$ cat src/rtl/usb_rx_packet_buffer.sv
// -----------------------------------------------------------------------------
// usb_rx_packet_buffer
//
// Receive-side packet buffer that sits behind the USB RX control unit. Incoming
// bytes are written speculatively into a circular buffer; a packet becomes
// visible to the reader only when reception ends cleanly. Packets that see an
// error or overflow the buffer are rewound so the reader never sees them.
//
// Optional feature macro: USB_RX_PID_STRIP_EN
//   When defined, the first accepted byte of each packet is captured as the
//   PID (reported on rx_pid at commit) instead of being stored and counted.
//
// Ports
//   clk        : system clock, rising edge
//   rst        : asynchronous active-high reset
//   rcving     : packet in progress
//   w_enable   : byte-valid strobe for rcv_data
//   rcv_data   : received byte
//   r_error    : receive error
//   rd_en      : pop one committed byte
//   rd_data    : committed byte at head (fall-through), 8'h00 when empty
//   buf_empty  : no committed bytes
//   buf_full   : speculative occupancy equals DEPTH
//   byte_count : committed bytes available to the reader
//   pkt_ready  : one-cycle pulse, good packet committed
//   pkt_len    : data-byte length of the last committed packet
//   pkt_drop   : one-cycle pulse, packet discarded
//   rx_pid     : PID of the last committed packet (8'h00 without the macro)
// -----------------------------------------------------------------------------
module usb_rx_packet_buffer #(
    parameter int DEPTH = 64,
    localparam int AW = $clog2(DEPTH)
) (
    input  logic          clk,
    input  logic          rst,
    input  logic          rcving,
    input  logic          w_enable,
    input  logic [7:0]    rcv_data,
    input  logic          r_error,
    input  logic          rd_en,
    output logic [7:0]    rd_data,
    output logic          buf_empty,
    output logic          buf_full,
    output logic [AW:0]   byte_count,
    output logic          pkt_ready,
    output logic [AW:0]   pkt_len,
    output logic          pkt_drop,
    output logic [7:0]    rx_pid
);

    typedef enum logic [1:0] {
        ST_IDLE   = 2'd0,
        ST_ACTIVE = 2'd1,
        ST_BAD    = 2'd2
    } state_e;

    state_e      state_q, state_d;
    logic [AW:0] wr_ptr_q, wr_ptr_d;
    logic [AW:0] cmt_ptr_q, cmt_ptr_d;
    logic [AW:0] rd_ptr_q, rd_ptr_d;
    logic [AW:0] len_cnt_q, len_cnt_d;
    logic        pkt_ready_q, pkt_ready_d;
    logic        pkt_drop_q, pkt_drop_d;
    logic [AW:0] pkt_len_q, pkt_len_d;
    logic [7:0]  rx_pid_q, rx_pid_d;
    logic [7:0]  mem_q [DEPTH];

    logic [AW:0] occ_s;
    logic        full_s;
    logic        empty_s;
    logic        in_pkt_s;
    logic        wr_acc_s;
    logic        overflow_s;
    logic        mem_we_s;
    logic        pop_s;
    logic        has_payload_s;
    logic [7:0]  pid_commit_s;

    assign occ_s      = wr_ptr_q - rd_ptr_q;
    assign full_s     = (occ_s == (AW+1)'(DEPTH));
    assign byte_count = cmt_ptr_q - rd_ptr_q;
    assign empty_s    = (byte_count == {(AW+1){1'b0}});
    // A packet is being received either in ACTIVE or on the IDLE cycle where rcving rises.
    assign in_pkt_s   = (state_q == ST_ACTIVE) || ((state_q == ST_IDLE) && rcving);
    assign wr_acc_s   = in_pkt_s && w_enable && !r_error && !full_s;
    // Full is judged on pre-edge pointers, so a concurrent pop does not rescue a write.
    assign overflow_s = in_pkt_s && w_enable && full_s;
    assign pop_s      = rd_en && !empty_s;

`ifdef USB_RX_PID_STRIP_EN
    logic       pid_seen_q, pid_seen_d;
    logic [7:0] pid_pend_q, pid_pend_d;
    logic       pid_byte_s;

    // The pending-PID flag from a previous packet is stale once we are back in IDLE.
    assign pid_byte_s    = wr_acc_s && !((state_q == ST_ACTIVE) && pid_seen_q);
    assign pid_seen_d    = ((state_q == ST_ACTIVE) && pid_seen_q) || pid_byte_s;
    assign pid_pend_d    = pid_byte_s ? rcv_data : pid_pend_q;
    assign mem_we_s      = wr_acc_s && !pid_byte_s;
    assign has_payload_s = (len_cnt_d != {(AW+1){1'b0}}) || pid_seen_d;
    assign pid_commit_s  = pid_pend_d;

    // Pending PID capture.
    always_ff @(posedge clk or posedge rst) begin
        if (rst) begin
            pid_seen_q <= 1'b0;
            pid_pend_q <= 8'h00;
        end else begin
            pid_seen_q <= pid_seen_d;
            pid_pend_q <= pid_pend_d;
        end
    end
`else
    assign mem_we_s      = wr_acc_s;
    assign has_payload_s = (len_cnt_d != {(AW+1){1'b0}});
    assign pid_commit_s  = 8'h00;
`endif

    // Next-state, pointer and pulse logic.
    always_comb begin
        state_d     = state_q;
        cmt_ptr_d   = cmt_ptr_q;
        pkt_ready_d = 1'b0;
        pkt_drop_d  = 1'b0;
        pkt_len_d   = pkt_len_q;
        rx_pid_d    = rx_pid_q;
        rd_ptr_d    = rd_ptr_q + (AW+1)'(pop_s);
        wr_ptr_d    = wr_ptr_q + (AW+1)'(mem_we_s);
        // Length restarts with each new packet.
        if (state_q == ST_IDLE) begin
            len_cnt_d = (AW+1)'(mem_we_s);
        end else begin
            len_cnt_d = len_cnt_q + (AW+1)'(mem_we_s);
        end
        case (state_q)
            ST_IDLE: begin
                if (rcving) begin
                    if (r_error || overflow_s) begin
                        state_d = ST_BAD;
                    end else begin
                        state_d = ST_ACTIVE;
                    end
                end else begin
                    state_d = ST_IDLE;
                end
            end
            ST_ACTIVE: begin
                if (r_error || overflow_s) begin
                    state_d = ST_BAD;
                end else if (!rcving) begin
                    state_d = ST_IDLE;
                    if (has_payload_s) begin
                        cmt_ptr_d   = wr_ptr_d;
                        pkt_len_d   = len_cnt_d;
                        pkt_ready_d = 1'b1;
                        rx_pid_d    = pid_commit_s;
                    end else begin
                        pkt_ready_d = 1'b0;
                    end
                end else begin
                    state_d = ST_ACTIVE;
                end
            end
            ST_BAD: begin
                if (!rcving) begin
                    state_d    = ST_IDLE;
                    wr_ptr_d   = cmt_ptr_q;
                    pkt_drop_d = 1'b1;
                end else begin
                    state_d = ST_BAD;
                end
            end
            default: begin
                state_d = ST_IDLE;
            end
        endcase
    end

    // State and pointer registers.
    always_ff @(posedge clk or posedge rst) begin
        if (rst) begin
            state_q     <= ST_IDLE;
            wr_ptr_q    <= {(AW+1){1'b0}};
            cmt_ptr_q   <= {(AW+1){1'b0}};
            rd_ptr_q    <= {(AW+1){1'b0}};
            len_cnt_q   <= {(AW+1){1'b0}};
            pkt_ready_q <= 1'b0;
            pkt_drop_q  <= 1'b0;
            pkt_len_q   <= {(AW+1){1'b0}};
            rx_pid_q    <= 8'h00;
        end else begin
            state_q     <= state_d;
            wr_ptr_q    <= wr_ptr_d;
            cmt_ptr_q   <= cmt_ptr_d;
            rd_ptr_q    <= rd_ptr_d;
            len_cnt_q   <= len_cnt_d;
            pkt_ready_q <= pkt_ready_d;
            pkt_drop_q  <= pkt_drop_d;
            pkt_len_q   <= pkt_len_d;
            rx_pid_q    <= rx_pid_d;
        end
    end

    // Byte storage; contents are only meaningful between rd_ptr and wr_ptr.
    always_ff @(posedge clk) begin
        if (mem_we_s) begin
            mem_q[wr_ptr_q[AW-1:0]] <= rcv_data;
        end
    end

    assign rd_data   = empty_s ? 8'h00 : mem_q[rd_ptr_q[AW-1:0]];
    assign buf_empty = empty_s;
    assign buf_full  = full_s;
    assign pkt_ready = pkt_ready_q;
    assign pkt_drop  = pkt_drop_q;
    assign pkt_len   = pkt_len_q;
    assign rx_pid    = rx_pid_q;

endmodule

$ cat config.mk
export PLATFORM = ihp-sg13g2
export DESIGN_NAME = usb_rx_packet_buffer
export DESIGN_NICKNAME = d
export VERILOG_FILES = /design/src/rtl/usb_rx_packet_buffer.sv
export SDC_FILE = /design/constraint.sdc
export NUM_CORES = 1
export LEC_CHECK = 0
export BUFFER_PORTS_ARGS = -buffer_cell sg13g2_buf_4
export CAP_MARGIN = 20
export CORE_MARGIN = 25
export CORE_UTILIZATION = 62
export DETAILED_ROUTE_END_ITERATION = 8
export PLACE_DENSITY = 0.94
export SKIP_LAST_GASP = 1
export SYNTH_ARGS = -nofsm -noshare
export SYNTH_HDL_FRONTEND = slang
export SYNTH_SLANG_ARGS = --single-unit
$ cat constraint.sdc
create_clock -name clk -period 1.81 [get_ports clk]
set_input_delay 0.0905 -clock clk [delete_from_list [all_inputs] [get_ports clk]]
set_output_delay 0.0905 -clock clk [all_outputs]
set_load 0.02 [all_outputs]
==> results.md, run 1 <==
- Crit-path cells: buf_2, xnor2_1, nand3_1, o21ai_1, buf_2, buf_8, buf_8, nor2_2, nand2_2, buf_8, buf_16, buf_1, nor2_2, buf_8, mux2_1
- DIE AREA: approximately 0.11 sq mm
- Dominant synthesized flop cell: dfrbpq_1
- First-pass GRT wire length: 172000 um
- Hold Violations, Final: 0
- Skew final: 22.9 ps
- Crit path kind: register to register
- Die X: 328 um
- Most common cell in the netlist: dfrbpq_1
- Routed len/inst: 53.9 um
- Status: complete, but fails checks
- Multi-input logic area: 0.0189 sq mm
- Total track usage: 0.144
- Yosys warnings: 1
- Worst Hold Class: primary input to register
- Cell Rows: 73
- Io pins: 48
- Register Area: roughly 0.027 sq mm
- Well Taps: 0
- Height of the die: 328 um
- Most used cell, CP: buf_8
- Metal3 wire length: just under 50000 um
- WP data arrival: 2300 ps
- Unrepaired setup endpoints after global routing: true
- Post-synth top area share: 0.562
- Starting density of the core: 0.627
- Global route overflow: 0
- Clock buffer depth: 3
- FMAX: 0.475 GHz
- H-tree depth: 4
- Worst-Skew Late Latency: 340 ps
- Critical Path End Type: register
- Cells after Synth: approximately 1800
- CP max-delay cell: dfrbpq_2
- Top Layer Used: Metal5
- Yosys cell types: 38
- Metal4 wire len: 21000 um
- # DRC: 0
- Buffer and inverter count on the worst path: 8
- Initial antenna violation count: 0
- Via count: 20315
- Root Buffer: buf_16
- Fillers: 2061
- Max-fanout violation count: 1
- Power Total: 39300 uW
- GPL Wtd Cong: 0.495
- CTS Buf Count: 86
- Reg clk slew, reported paths: about 30 ps
- Period utilization: 1.16
- Final slew viol count: 0
- CTS tree: built
- DRT iter0 DRCs: 2470
- Worst slew pin tran: 360 ps
- Seq cells post-synth: 551
- Vias per cell: 7.90
- Final worst slack: -295 ps
- Peak VDD IR: 9030 uV
- Post-layout util: 0.788
- Failing checks: max-fanout violations, negative setup slack
- Port bufs: 39
- Sink Count: around 550
- Slew headroom: 0.856
- Final min period: 2100 ps
- Max-cap violations: 0
- Antenna Cells: 0
- Pleak: 1.66 uW
- Critical Path RT: 2010 ps
- Power Dens Cells: about 650 mW/mm^2
- Seq/Total Area, Yosys: 0.562
- Drt first pass iters: 5
- Vias in the first global route: about 19000
- Crit start category: register
- Syn Std Cell Area: 0.0481 sq mm
- Detailed placement HPWL: 66600 um
- Synth area leader: dfrbpq_1
- CP max stage delay: about 230 ps
- Final antenna-violating net count: 0
- Largest net degree at the start of global routing: 17
- Number of setup violations in the final report: about 450
- Layout area overhead: 25.8%
- CP top delay family: buffers and inverters
- Core Region: about 0.077 sq mm
- Wirelength, routed: between 100000 and 150000 um
- Critical path peak fanout: 8
- Avg Cell Area, Syn: between 20 and 30 sq um
- Final nets: 2577
- Top post-synthesis cells by area: dfrbpq_1, mux2_1, mux4_1
- Setup TNS Final: -59090 ps
- Synth top cells by count: dfrbpq_1, mux2_1, mux4_1
- Fraction of layout instances using a drive strength above 1: 0.169
- Wl on Metal2: around 68000 um
logic make-up after synthesis:
group,count (synthesis),share of synthesized area
mux,705,0.333
flops,551,0.562
buf+inv,237,0.0524
simple gates,196,0.0355
xor+xnor,39,0.0118
compound gates,27,0.00547
other cells,2,0.000302
metal layers:
| layer | GRT usage | up-vias |
|---|---|---|
| Metal1 | - | 8086 |
| Metal2 | 0.372 | 10216 |
| Metal3 | 0.193 | 1967 |
| Metal4 | 0.0309 | 46 |
| Metal5 | 0 | - |
report_power, final:
group	switching, uW	internal (uW)
logic	3740	5830
clock network	4270	7790
registers	326	17300
total	8340	30900
cell type report:
class	instances	share of cell area
clock buffer	97	0.0728
sequential	551	0.447
multi-input combinational	967	0.312
clock inverter	1	0.0000900
timing repair buffer	422	0.105
tie	520	0.0624
inverter	15	0.00135
repair_timing:
item                       CTS  global route
setup buffers               43            66
setup endpoints to repair  488           330
hold endpoints to repair    22             0
pin swaps                   18            44
gates resized for setup    173           167
hold buffers                 9             0
gates cloned                 0             0
layout by cell type, fill, tap and decap left out, drive strengths merged:
cell,count
and3,3
inv,16
a21o,2
nor2,69
buf,510
tielo,8
o21ai,12
xor2,9
a221oi,1
nand3b,4
a21oi,10
dfrbpq,551
or4,1
nor2b,17
nand2,26
a22oi,2
xnor2,30
nor3,13
tiehi,512
nand3,27
mux4,161
nor4,4
mux2,544
nand2b,12
dlygate4sd3,9
nand4,9
and2,7
or2,3
and4,1
sequential cells by signal (all words and copies together) (netlist names):
signal	flops
wr_ptr_q	7
state_q	2
cmt_ptr_q	7
pkt_len	7
pkt_ready	1
mem_q	512
len_cnt_q	7
pkt_drop	1
rd_ptr_q	7
per-stage QoR:
| step | cells | hold WS, ps | setup slack, ps | cell area (sq um) |
|---|---|---|---|---|
| 2_1_floorplan | 2275 | 177 | 252 | 51800 |
| 3_3_place_gp | 2363 | 256 | -67.8 | 52700 |
| 3_5_place_dp | 2363 | 260 | -124 | 52700 |
| 4_1_cts | 2512 | 0.349 | -224 | 58700 |
| 5_1_grt | 2573 | 49.4 | -346 | 60500 |
| 6_report | 2573 | 38.3 | -295 | 60500 |
worst paths after layout:
kind	start	depth (start not counted)	to	slack (ps)
max reg2reg	rd_ptr_q[0]	15	mem_q[36][4]	-290
min in group asynchronous	rst	2	pkt_len[1]	130
min	rcv_data[4]	2	mem_q[0][4]	40
max	rd_ptr_q[0]	15	mem_q[36][4]	-290
min reg2reg	pkt_len[6]	2	pkt_len[6]	300
max in group asynchronous	rst	4	rd_ptr_q[1]	1160
(Power assumes the default switching activity.)
==> run 2: changes to the inputs <==
--- a/config.mk
+++ b/config.mk
@@ -11,6 +11,7 @@
 export CORE_UTILIZATION = 62
 export DETAILED_ROUTE_END_ITERATION = 8
 export PLACE_DENSITY = 0.94
+export REMOVE_ABC_BUFFERS = 1
 export SKIP_LAST_GASP = 1
 export SYNTH_ARGS = -nofsm -noshare
 export SYNTH_HDL_FRONTEND = slang
==> run 2 against run 1 <==
Against the previous run: the flow still finishes with violations (max-fanout violations, negative setup slack); hold slack gained 11 ps; largest cell class unchanged; global-route usage shrank 0.26 points; cell area shrank 2.4%; combinational power shrank 2%; highest routed layer unchanged; fmax grew 1.8%; critical path type is now register to primary output; clock skew shrank 14 ps.
==> results.md, run 2 (synthesis results as in run 1) <==
- Status: complete, but fails checks
- Failing checks: max-fanout violations, negative setup slack
- Critical Path RT: 1720 ps
- GPL Wtd Cong: 0.508
- Final worst slack: -258 ps
- Drt first pass iters: 5
- DRT iter0 DRCs: 2022
- Die X: 328 um
- Wl on Metal2: about 63000 um
- Commonest non-fill, non-tap cell in the layout: dfrbpq_1
- CP max stage delay: 200 ps
- Crit path kind: register to primary output
- Reg clk slew, reported paths: 30 ps
- Post-Place Cell Area: 0.0525 sq mm
- Final min period: 2070 ps
- H-tree depth: 4
- Pleak: 1.69 uW
- Global route overflow: 0
- Worst Hold Class: primary input to async pin
- Max-cap violations: 0
- Most used cell, CP: buf_2
- Critical Path End Type: primary output
- Metal4 wire len: between 15000 and 20000 um
- Peak VDD IR: 8680 uV
- Buffer and inverter count on the worst path: 5
- Initial antenna violation count: 0
- Layout area overhead: 22.8%
- Cell Rows: 73
- Starting density of the core: 0.627
- Final slew viol count: 0
- Final nets: 2530
- Well Taps: 0
- Max-fanout violation count: 1
- Number of setup violations in the final report: 314
- Routed len/inst: 50.6 um
- Final antenna-violating net count: 0
- Antenna Cells: 0
- Metal3 wire length: roughly 47000 um
- Final hold slack: 49.1 ps
- Worst r2r src: wr_ptr_q[3]
- Worst-Skew Late Latency: 330 ps
- Fraction of layout instances using a drive strength above 1: 0.143
- Slew headroom: 0.784
- CP max-delay cell: dfrbpq_1
- Root Buffer: buf_16
- Worst slew pin tran: 542 ps
- Period utilization: 1.14
- R2R Setup Slk: -160 ps
- Vias in the first global route: ~19000
- FF-to-FF path depth: 13
- FMAX: 0.484 GHz
- Hold Violations, Final: 0
- Post-layout instance area: 0.0590 sq mm
- Detailed placement HPWL: about 66000 um
- CP top delay family: buffers and inverters
- CTS Buf Count: between 80 and 90
- # DRC: 0
- Total track usage: 0.141
- Unrepaired setup endpoints after global routing: true
- CTS tree: built
- Largest net degree at the start of global routing: 17
- WP data arrival: 1980 ps
- Wirelength, routed: 128000 um
- Height of the die: 328 um
- Crit-path cells: buf_2, xor2_1, buf_1, nand3_1, nor3_2, or4_1, nor4_2, buf_2, buf_8, nor2_1, buf_4
- Port bufs: 39
- Crit start category: register
- Highest-count cells in the layout ignoring fill and taps: dfrbpq_1, mux2_1, tiehi
- DIE AREA: 0.108 sq mm
- Reg2reg end: mem_q[31][1]
- First-pass GRT wire length: 170000 um
- Critical path peak fanout: 8
- Clock buffer depth: 3
- Vias per cell: approximately 7.7
- Power Dens Cells: about 660 mW/mm^2
- Io pins: 48
- Fillers: 2294
- Core Region: 0.0767 sq mm
- Sink Count: 551
- Via count: 19462
- Skew final: 9.36 ps
- Number of flip-flops in the largest register: 512
run 2: cell types whose count changed in the layout (fill, tap and decap cells not counted), sizes merged:
cell         change
buf             -50
dlygate4sd3      +3
run 2: power breakdown:
| part | switching [uW] | internal (uW) | total, uW |
|---|---|---|---|
| registers | 305 | 17300 | 17600 |
| logic | 3760 | 5670 | 9420 |
| clock network | 4050 | 7780 | 11800 |
| total | 8110 | 30800 | 38900 |
run 2: metal layers:
layer | vias to the layer above | share of wire | global-route usage
Metal1 | 7995 | - | -
Metal2 | 9748 | 0.49 | 0.365
Metal3 | 1684 | 0.37 | 0.188
Metal4 | 35 | 0.14 | 0.0327
Metal5 | - | 0.0017 | 0
run 2: cell type report:
cell class / count / area [sq um] / share of cell area
timing repair buffer: 375 / 4980 / 0.0844
clock buffer: 97 / 4400 / 0.0746
inverter: 15 / 83.5 / 0.00141
clock inverter: 1 / 5.44 / 0.0000922
multi-input combinational: 967 / 18800 / 0.318
tie: 520 / 3770 / 0.0640
sequential: 551 / 27000 / 0.458
run 2: worst max-delay path by stage:
stage	startpoint	to	slack, ps	cells past startpoint
after floorplan	rd_ptr_q[2]	cmt_ptr_q[6]	-4010	7
after global placement	rcving	mem_q[37][7]	-70	10
after detailed placement	state_q[0]	mem_q[23][1]	-150	7
after CTS	rd_ptr_q[2]	rd_data[3]	-240	8
after global routing	rd_ptr_q[2]	rd_data[6]	-380	10
final	rd_ptr_q[5]	rd_data[5]	-260	11
run 2: metrics by stage:
stage	util	setup WS, ps	setup TNS [ps]	instances	power, uW
2_1_floorplan	-	-4010	-2104410	2053	23700
4_1_cts	0.756	-238	-1950	2492	37800
6_report	0.770	-258	-21740	2526	38900
3_5_place_dp	0.685	-145	-8540	2354	25600
3_3_place_gp	0.685	-71.6	-3180	2354	25400
5_1_grt	0.770	-377	-45960	2526	39400
run 2: what timing repair did:
item,4_1_cts,5_1_grt
hold buffers,12,0
cloned,0,0
pin swaps,13,33
resized for setup,116,89
endpoints found under the setup margin,300,524
endpoints found under the hold margin,21,0
setup buffers,28,43
